<file path="src/rtl/uart_tx_arbiter.sv">
// uart_tx_arbiter: packet-granular round-robin sharing of one uart_tx among NUM_REQ byte producers; `define ARB_TIMEOUT_EN adds an idle-lock release timer
module uart_tx_arbiter #(
  parameter int NUM_REQ     = 3,
  parameter int PTR_W       = 3,
  parameter int TIMEOUT_CYC = 1_000_000
) (
  input  logic                   clk,
  input  logic                   rst,
  input  logic [NUM_REQ-1:0]     req_valid,
  input  logic [8*NUM_REQ-1:0]   req_data,
  input  logic [NUM_REQ-1:0]     req_last,
  output logic [NUM_REQ-1:0]     req_ready,
  output logic [NUM_REQ-1:0]     pkt_done,
  output logic [NUM_REQ-1:0]     grant,
  output logic [7:0]             tx_data,
  output logic                   tx_start,
  input  logic                   tx_busy,
  output logic                   timeout_flag
);
  typedef enum logic [2:0] {IDLE, HOLD, START, WAIT_ACK, WAIT_DONE} state_t;
  localparam logic [PTR_W:0] N = (PTR_W+1)'(NUM_REQ);
  localparam logic [NUM_REQ-1:0] ONE = 1;
  state_t state, state_n;
  logic [NUM_REQ-1:0] grant_n;
  logic [PTR_W-1:0] g_idx, g_idx_n, rr_ptr, rr_ptr_n, pick;
  logic [7:0] tx_data_n, sel_data;
  logic last_r, last_n, sel_valid, sel_last, accept;
  function automatic logic [PTR_W-1:0] wrap(input logic [PTR_W:0] v);
    return (v >= N) ? PTR_W'(v - N) : PTR_W'(v);
  endfunction
  // Descending scan so the smallest offset from rr_ptr wins.
  always_comb begin
    pick = rr_ptr;
    for (int k = NUM_REQ-1; k >= 0; k--)
      if (|(req_valid & (ONE << wrap({1'b0, rr_ptr} + (PTR_W+1)'(k)))))
        pick = wrap({1'b0, rr_ptr} + (PTR_W+1)'(k));
  end
  always_comb begin
    sel_data = '0;
    for (int i = 0; i < NUM_REQ; i++)
      sel_data = sel_data | (grant[i] ? req_data[8*i +: 8] : 8'h00);
  end
  assign sel_valid = |(req_valid & grant);
  assign sel_last  = |(req_last & grant);
  assign accept    = (state == HOLD) && sel_valid && !tx_busy;
  assign req_ready = accept ? grant : '0;
  assign pkt_done  = (state == WAIT_DONE && !tx_busy && last_r) ? grant : '0;
  assign tx_start  = (state == START);
`ifdef ARB_TIMEOUT_EN
  localparam int CNT_W = $clog2(TIMEOUT_CYC + 1);
  logic [CNT_W-1:0] cnt, cnt_n;
  logic flag_n;
`endif
  always_comb begin
    state_n   = state;
    grant_n   = grant;
    g_idx_n   = g_idx;
    rr_ptr_n  = rr_ptr;
    tx_data_n = tx_data;
    last_n    = last_r;
    case (state)
      IDLE: if (|req_valid) begin
        state_n = HOLD;
        grant_n = ONE << pick;
        g_idx_n = pick;
      end
      HOLD: if (accept) begin
        state_n   = START;
        tx_data_n = sel_data;
        last_n    = sel_last;
      end
      START:    state_n = WAIT_ACK;
      WAIT_ACK: state_n = tx_busy ? WAIT_DONE : WAIT_ACK;
      WAIT_DONE: if (!tx_busy) begin
        state_n  = last_r ? IDLE : HOLD;
        grant_n  = last_r ? '0 : grant;
        rr_ptr_n = last_r ? wrap({1'b0, g_idx} + 1'b1) : rr_ptr;
      end
      default: state_n = IDLE;
    endcase
`ifdef ARB_TIMEOUT_EN
    cnt_n  = cnt;
    flag_n = timeout_flag;
    if (state == IDLE || accept)
      cnt_n = '0;
    else if (state == HOLD && !sel_valid) begin
      cnt_n = cnt + 1'b1;
      if (cnt == CNT_W'(TIMEOUT_CYC - 1)) begin
        state_n  = IDLE;
        grant_n  = '0;
        rr_ptr_n = wrap({1'b0, g_idx} + 1'b1);
        flag_n   = 1'b1;
        cnt_n    = '0;
      end
    end
`endif
  end
  always_ff @(posedge clk) begin
    if (rst) begin
      state   <= IDLE;
      grant   <= '0;
      g_idx   <= '0;
      rr_ptr  <= '0;
      tx_data <= 8'h00;
      last_r  <= 1'b0;
    end else begin
      state   <= state_n;
      grant   <= grant_n;
      g_idx   <= g_idx_n;
      rr_ptr  <= rr_ptr_n;
      tx_data <= tx_data_n;
      last_r  <= last_n;
    end
  end
`ifdef ARB_TIMEOUT_EN
  always_ff @(posedge clk) begin
    if (rst) begin
      cnt          <= '0;
      timeout_flag <= 1'b0;
    end else begin
      cnt          <= cnt_n;
      timeout_flag <= flag_n;
    end
  end
`else
  assign timeout_flag = 1'b0;
`endif
endmodule
</file>
<file path="config.mk">
export PLATFORM = asap7
export DESIGN_NAME = uart_tx_arbiter
export DESIGN_NICKNAME = d
export VERILOG_FILES = /design/src/rtl/uart_tx_arbiter.sv
export SDC_FILE = /design/constraint.sdc
export NUM_CORES = 1
export LEC_CHECK = 0
export BUFFER_PORTS_ARGS = -buffer_cell BUFx2_ASAP7_75t_R
export CORE_MARGIN = 1
export CORE_UTILIZATION = 46
export CORNER = TC
export DETAILED_ROUTE_END_ITERATION = 8
export GPL_ROUTABILITY_DRIVEN = 0
export PLACE_DENSITY = 0.77
export SYNTH_ARGS = -nofsm -noshare
export SYNTH_HDL_FRONTEND = slang
export SYNTH_SLANG_ARGS = --single-unit
</file>
<file path="constraint.sdc">
# times in ps, capacitances in fF
create_clock -name clk -period 250 [get_ports clk]
set_clock_uncertainty 10 [all_clocks]
set_input_delay 50 -clock clk [delete_from_list [all_inputs] [get_ports clk]]
set_output_delay 50 -clock clk [all_outputs]
set_load 0.5 [all_outputs]
</file>
==> flow_summary.ini, run 1 <==
[hold_path]
hold_depth = 2
hold_class = primary input to flip-flop
hold-path-endpoint = rr_ptr[2]
hp-start = rst

[run]
maxCapViolations = 0

[worst_setup_path]
rrSetupSlack_ps = -19
r2r-start = grant[2]
worst-r2r-cell-count = 6
startpoint_type = flip-flop
crit_start = grant[2]
cp.required_ps = 190
worst_setup_path_end_kind = primary output
critical_path_class = flip-flop to primary output
reg2reg_to = tx_data[0]
worst_ep_arrival_time_ps = 243
critPathMaxFanout = 5

[synthesis]
ys_seq_area_frac = 0.319
synth_ff_type = DFFHQNx1
ys_async_sr_fraction = 0
yosysWarnings = 1
synthTopCellsByCount = 24 x INVx1, 21 x DFFHQNx1, 17 x NAND2x1
yosysUniqueCellTypes = 27
yosysMostFrequentCell = INVx1
synth_area_leaders = DFFHQNx1 32%, OA211x2 9.7%, AO222x2 8.2%, NAND2x1 7.7%, NOR2x1 5.9%
syn_area_um2 = 19.2
synthesis.instances = 160
ys_seq_elements = 21
avgSynthCellArea_um2 = 0.120
syn_nets = 193
synth.top_cell.area_share = 0.319
synth_top_area_cell = DFFHQNx1

[pwr]
p_total_w = 0.000247
pwr_density_cell_mw_per_mm2 = 9210
ir_drop_uv = 3240
p_leak_nw = 26.6

[timing]
finalWorstSetupSlack_ps = -53.0
tightest_slew_ps = 57.5
whs_ps = 9.86
fin_setup_tns_ps = -384
slew_violations = 0
finalWorstPathRequiredPeriod_ps = 303
slew_headroom = 0.820
final.period_utilization = 1.21
clock.fmax_ghz = 3.30
finalSetupViolations = 17
rsz0062_at_grt = yes
hold_viol = 0

[placed_design]
hpwl_um = 372
numPortBuffers = 50
placedCellCount = 271
dpl_cell_area_um2 = 25.6

[final_layout]
finalInstanceArea_um2 = 26.8
drive_above_1_share = 0.557
area_delta_synth_final_pct = 39.5
final_cells = 281
fin_nets = 269
diodes = 0

[clock_network]
clk_pin_slew_ps = 36
numCtsBuffers = 3
cts-root-buf = BUFx2
h-tree-depth = 1
clk_latency_ps = 48
cts_tree = built
clock-sinks = 21
clk_path_buf_depth = 2

[run_status]
violations = setup timing
status = complete, but fails checks

[grt]
grt_pass1_wl_um = 756
grt_usage = 0.0843
grt_pass1_vias = 1725
grt.overflow.total = 0
grt_max_degree = 18

[routing]
wl_m3_um = 214
wl_m4_um = 67
drt_iter0_markers = 20
ant_nets = 0
wl_m2_um = 171
vias = 1802
routed_via_density = 6.41
route.detailed.drc = 0
wl_per_cell_um = 1.68
drt_first_pass_iters = 3
routed_wl_um = 473

[floorplan]
start_util = 0.481
die_w_um = 8.46
core_um2 = 39.9
die_h_um = 8.46
io_pins = 52
design.die.area_um2 = 71.6
rows = 23
[worst max path at each step]
stage / endpoint / cells past startpoint
floorplan: req_ready[0] / 4
global placement: tx_data[2] / 7
detailed placement: tx_data[3] / 7
CTS: req_ready[1] / 4
global route: req_ready[2] / 4
finish: req_ready[2] / 4
[repair_timing]
action | CTS | global route
gates resized for setup | 12 | 4
setup buffers | 6 | 0
gates cloned | 1 | 0
pin swaps | 14 | 4
setup endpoints to repair | 19 | 22
hold buffers | 0 | 0
[per-layer routing]
metal	global-route usage	share of wire
M7	0	0
M6	0	0
M5	0.0277	0.042
M4	0.0348	0.14
M3	0.169	0.45
M2	0.180	0.36
[metrics by stage]
| stage | util | setup slack (ps) |
|---|---|---|
| 6_report | 0.671 | -53.0 |
| 2_1_floorplan | - | -12.2 |
| 3_3_place_gp | 0.642 | -30.7 |
| 4_1_cts | 0.668 | -49.4 |
| 5_1_grt | 0.671 | -59.8 |
| 3_5_place_dp | 0.642 | -33.2 |
[cell usage in the layout, fill, tap and decap left out, drive strengths merged]
cell type / Yosys / final
AND2: 3 / 3
AND3: 4 / 4
AND4: 2 / 2
AND5: 1 / 1
AO21: 10 / 10
AO22: 1 / 1
AO222: 9 / 9
AO32: 3 / 3
AOI21: 2 / 2
AOI211: 1 / 1
AOI221: 1 / 1
BUF: 11 / 86
DFFHQN: 21 / 21
INV: 26 / 26
NAND2: 17 / 17
NOR2: 13 / 13
OA21: 5 / 5
OA211: 16 / 16
OA221: 1 / 1
OA222: 2 / 2
OR2: 2 / 2
OR3: 7 / 7
OR5: 1 / 1
TIELO: 1 / 1
[area by class of cell]
class,count,area (um2)
inverters,26,1.24
well taps,46,1.34
multi-input cells,101,11.0
fillers,218,13.1
tie cells,1,0.0437
repair buffers,82,6.71
clock buffers,4,0.292
flip-flops and latches,21,6.12
[cells by family (layout without fill, tap and decap cells)]
| logic type | Yosys count | count (layout) | share of synthesized area |
|---|---|---|---|
| other cells | 1 | 1 | 0.00228 |
| compound gates | 51 | 51 | 0.339 |
| simple gates | 50 | 50 | 0.232 |
| flops | 21 | 21 | 0.319 |
| buf+inv | 37 | 112 | 0.108 |
[registers in the layout, indices dropped and copies added (netlist names)]
name and flops:
tx_data 8, rr_ptr 3, state 3, grant 3, g_idx 3, last_r 1
[critical path, stage by stage (launching register included)]
cell,delay [ps]
DFFHQNx1,63
OA222x2,38
OR5x1,58
NOR2x1,18
BUFx3,19
[power by group]
part           switching [W]  leakage (nW)  internal [W]
clock              0.0000308         0.273     0.0000164
sequential        0.00000660          4.65      0.000108
combinational      0.0000365          21.7     0.0000481
total              0.0000739          26.6      0.000173
Power figures use the tool's default switching activity.
==> run 2, diff against run 1 <==
PLACE_DENSITY = default   (was 0.77)
PLACE_DENSITY_LB_ADDON = 0.15   (was default)
==> run 2 against run 1 <==
Compared with the run above:
- the run still ends with setup timing unresolved
- critical path depth is 1 higher
- final cell count is 0.36% lower
- non-clock buffer count down 1
- largest power group unchanged
- critical endpoint is now req_ready[0]
- first-iteration DRC count up 120%
- critical path type unchanged
- routed wire length fell by 0.63%
==> flow_summary.ini, run 2 (same netlist as run 1, synthesis figures left out) <==
[final_layout]
nFillCells = 212
area_delta_synth_final_pct = 41.0
diodes = 0
final_common_cell = BUFx2
final_cells = 280
drive_above_1_share = 0.560
layout_common_cells = 47 x BUFx2, 30 x BUFx3, 21 x INVx1, 21 x DFFHQNx1
fin_nets = 268
regMostFlops = tx_data
largest_register_ffs = 8

[timing]
finalWorstPathRequiredPeriod_ps = 297
finalWorstSetupSlack_ps = -47.0
rsz0062_at_grt = yes
slew_headroom = 0.797
hold_viol = 0
whs_ps = 10.3
tightest_slew_ps = 64.8
slew_violations = 0
finalSetupViolations = 13
clock.fmax_ghz = 3.37
final.period_utilization = 1.19

[run]
maxCapViolations = 0

[clock_network]
clock-sinks = 21
numCtsBuffers = 3
clk_pin_slew_ps = 35
cts_tree = built
cts-root-buf = BUFx2
h-tree-depth = 1
clk_path_buf_depth = 2
clk_latency_ps = 48

[pwr]
pwr_density_cell_mw_per_mm2 = 9150
ir_drop_uv = 3750
p_leak_nw = 27.8

[routing]
routed_wl_um = 470
vias = 1779
ant_nets = 0
wl_per_cell_um = 1.68
drt_iter0_markers = 44
drt_first_pass_iters = 4
route.detailed.drc = 0
routed_via_density = 6.35

[worst_setup_path]
crit_chain = OA222x2 > OR5x1 > BUFx6f > NOR2x1 > BUFx3
cp-endpoint = req_ready[0]
startpoint_type = flip-flop
cp_num_buf_inv = 2
worst_ep_arrival_time_ps = 237
critPathMaxFanout = 5
critical-path-top-delay-family = flip-flops
cp.depth = 5
critPathMaxStageDelay_ps = 61
r2r-start = grant[2]
reg2reg_to = last_r
cp.required_ps = 190
rrSetupSlack_ps = -23
worst-r2r-cell-count = 8
worst_setup_path_end_kind = primary output
crit_start = grant[2]
slowest_stage = DFFHQNx1
critical_path_class = flip-flop to primary output

[placed_design]
numPortBuffers = 50
placedCellCount = 268
hpwl_um = 355
place_ws_ps = -29.1

[floorplan]
die_h_um = 8.46
design.die.area_um2 = 71.6
io_pins = 52
rows = 23
die_w_um = 8.46
start_util = 0.481
core_um2 = 39.9

[run_status]
violations = setup timing
status = complete, but fails checks

[grt]
grt_max_degree = 18
grt_pass1_vias = 1741
grt_usage = 0.0830
grt_pass1_wl_um = 756
grt.overflow.total = 0

[hold_path]
hold_class = primary input to flip-flop
run 2: changes by cell type in the layout (fill, tap and decap cells not counted), sizes merged:
cell,previous run,this run
BUF,86,85
run 2: worst min-delay path by stage:
stage	from	endpoint	slack (ps)	depth (start not counted)
after floorplan	rst	rr_ptr[2]	64	2
after global placement	rst	rr_ptr[2]	67	2
after detailed placement	rst	rr_ptr[2]	67	2
after CTS	rst	rr_ptr[2]	10	2
after global routing	rst	rr_ptr[2]	9	2
final	rst	rr_ptr[2]	10	2
run 2: through the flow:
step / instance area [um2] / power [W] / setup TNS [ps] / util
after global placement: 25.5 / 0.000196 / -274 / 0.640
after global routing: 27.1 / 0.000255 / -475 / 0.678
after detailed placement: 25.5 / 0.000197 / -290 / 0.640
after CTS: 26.5 / 0.000245 / -266 / 0.664
after floorplan: 19.2 / 0.000169 / -76.7 / -
final: 27.1 / 0.000248 / -350 / 0.678
run 2: report_power, final:
part           leakage (nW)  total (W)  switching [W]  internal (W)
clock network         0.273  0.0000468      0.0000304     0.0000164
registers              4.65   0.000115     0.00000663      0.000108
logic                  22.9  0.0000858      0.0000369     0.0000488
run 2: timing repair:
action,CTS,global route
hold buffers,0,0
setup endpoints to repair,16,22
pin swaps,5,8
resized for setup,12,9
setup buffers,7,3
run 2: cell type report:
cell class | count | area [um2] | share of cell area
Tap cell | 46 | 1.34 | 0.0495
Clock buffer | 4 | 0.292 | 0.0108
Tie cell | 1 | 0.0437 | 0.00162
Timing Repair Buffer | 81 | 6.93 | 0.256
Multi-Input combinational cell | 101 | 11.1 | 0.410
Inverter | 26 | 1.24 | 0.0458
Sequential cell | 21 | 6.12 | 0.226
run 2: layer usage:
metal	routed length (um)	global-route usage	share of wire
M6	0	0	0
M4	61	0.0288	0.13
M7	0	0	0
M5	18	0.0227	0.038
M2	176	0.182	0.37
M3	214	0.170	0.46
run 2: worst register-to-register path, delay by kind of cell (launching register included):
| family | cells | stage delay (ps) |
|---|---|---|
| compound gates | 2 | 64 |
| buf+inv | 4 | 77 |
| flops | 1 | 61 |
| simple gates | 2 | 52 |
==> run 3, diff against run 2 <==
CORE_UTILIZATION = 47   (was 46)
CTS_BUF_LIST = BUFx4_ASAP7_75t_R BUFx8_ASAP7_75t_R   (was default)
MAX_ROUTING_LAYER = M5   (was default)
==> run 3 against run 2 <==
Compared with the run above:
- the run still ends with setup timing unresolved
- setup slack lost 6.7 ps
- register-to-register slack better by 13 ps
- non-clock buffer count grew 4
- critical path type unchanged
- critical endpoint unchanged
- largest cell class unchanged
- highest routed layer unchanged
==> flow_summary.ini, run 3 (same netlist as run 1, synthesis figures left out) <==
[run_status]
status = complete, but fails checks
violations = setup timing

[routing]
ant_nets = 0
drt_iter0_markers = 33
vias = 1822
routed_wl_um = 461
wl_m2_um = 160
wl_m3_um = 224
routed_via_density = 6.42
route.detailed.drc = 0
wl_per_cell_um = 1.62
drt_first_pass_iters = 3
wl_m4_um = 35

[worst_setup_path]
critPathMaxStageDelay_ps = 58
cp_num_buf_inv = 2
critPathMaxFanout = 5
reg2reg_to = tx_data[2]
critical_path_class = flip-flop to primary output
startpoint_type = flip-flop
cp.required_ps = 190
slowest_stage = DFFHQNx1
r2r-start = grant[0]
rrSetupSlack_ps = -10
crit_chain = OA222x2 > OR5x1 > BUFx6f > NOR2x1 > BUFx3
worst_setup_path_end_kind = primary output
worst_ep_arrival_time_ps = 244
worst-r2r-cell-count = 7
critical-path-top-delay-family = flip-flops

[grt]
grt_max_degree = 18
grt_pass1_wl_um = 750
grt.overflow.total = 0
grt_usage = 0.109
grt_pass1_vias = 1762

[floorplan]
die_h_um = 8.39
start_util = 0.489
core_um2 = 39.2
io_pins = 52
design.die.area_um2 = 70.4
rows = 23
die_w_um = 8.39

[timing]
clock.fmax_ghz = 3.29
rsz0062_at_grt = yes
finalWorstSetupSlack_ps = -53.7
slew_headroom = 0.833
finalSetupViolations = 13
slew_violations = 0
finalWorstPathRequiredPeriod_ps = 304
hold_viol = 0
fin_setup_tns_ps = -315
tightest_slew_ps = 53.5
final.period_utilization = 1.21

[clock_network]
h-tree-depth = 1
clk_pin_slew_ps = 23
clk_latency_ps = 52
clock-sinks = 21
clk_path_buf_depth = 2
numCtsBuffers = 3
cts_tree = built
cts-root-buf = BUFx4

[pwr]
p_seq_frac = 0.444
power_frac_comb = 0.328
ir_drop_uv = 3730
swShare = 0.281
intPower_w = 0.000186
clock_power_share = 0.227
switchingPower_w = 0.0000727
pwr_density_cell_mw_per_mm2 = 9530
p_leak_nw = 27.4

[final_layout]
final_common_cell = BUFx2
area_delta_synth_final_pct = 41.2
fin_nets = 272
final_cells = 284
largest_register_ffs = 8
layout_common_cells = 43 x BUFx2, 39 x BUFx3, 21 x INVx1, 21 x DFFHQNx1, 17 x NAND2x1
diodes = 0
regMostFlops = tx_data
drive_above_1_share = 0.559

[hold_path]
hp-start = rst
hold_depth = 2
hold_class = primary input to flip-flop
hold-path-endpoint = rr_ptr[2]

[placed_design]
hpwl_um = 354
placedCellCount = 269
place_ws_ps = -32.9
numPortBuffers = 50

[run]
maxCapViolations = 0
==> run 3: area by class of cell <==
type | instances | area [um2]
clock buffers | 4 | 0.408
fillers | 225 | 12.1
inverters | 26 | 1.24
multi-input cells | 101 | 11.0
flip-flops and latches | 21 | 6.12
well taps | 46 | 1.34
tie cells | 1 | 0.0437
repair buffers | 85 | 6.98
==> run 3: timing repair <==
| action | CTS | global route |
|---|---|---|
| pin swaps | 4 | 6 |
| resized for setup | 11 | 5 |
| gates cloned | 1 | 0 |
| endpoints found under the setup margin | 10 | 18 |
| hold buffers | 0 | 0 |
| setup buffers | 11 | 1 |
| hold endpoints to repair | 0 | 0 |
==> run 3: worst max-delay path by stage <==
| stage | startpoint | endpoint | slack, ps | depth (start not counted) |
|---|---|---|---|---|
| CTS | grant[2] | req_ready[0] | -54 | 5 |
| global placement | req_valid[2] | req_ready[1] | -30 | 7 |
| global route | grant[0] | req_ready[0] | -60 | 5 |
| finish | grant[0] | req_ready[0] | -54 | 5 |
| floorplan | grant[1] | req_ready[0] | -12 | 4 |
| detailed placement | req_valid[2] | req_ready[1] | -33 | 7 |
==> run 3: power by group through the flow <==
stage                     Sequential, W  Combinational, W   Clock, W
after floorplan                0.000120         0.0000496          0
after global routing           0.000115         0.0000880  0.0000625
after CTS                      0.000115         0.0000833  0.0000595
final                          0.000115         0.0000849  0.0000587
after global placement         0.000119         0.0000755          0
after detailed placement       0.000119         0.0000762          0
==> run 3: routing by layer <==
metal | global-route usage | share of wire | vias to the layer above
M3 | 0.169 | 0.49 | 103
M6 | - | 0 | 0
M1 | - | - | 729
M2 | 0.167 | 0.35 | 951
M7 | - | 0 | -
M5 | 0.0510 | 0.087 | 0
M4 | 0.0258 | 0.076 | 39
==> run 3: through the flow <==
step,area [um2],power [W],hold WS (ps),utilization
3_3_place_gp,25.5,0.000195,67.4,0.650
5_1_grt,27.1,0.000266,8.87,0.691
3_5_place_dp,25.5,0.000196,67.1,0.650
2_1_floorplan,19.2,0.000169,63.6,-
6_report,27.1,0.000258,8.61,0.691
4_1_cts,27.0,0.000258,7.90,0.689
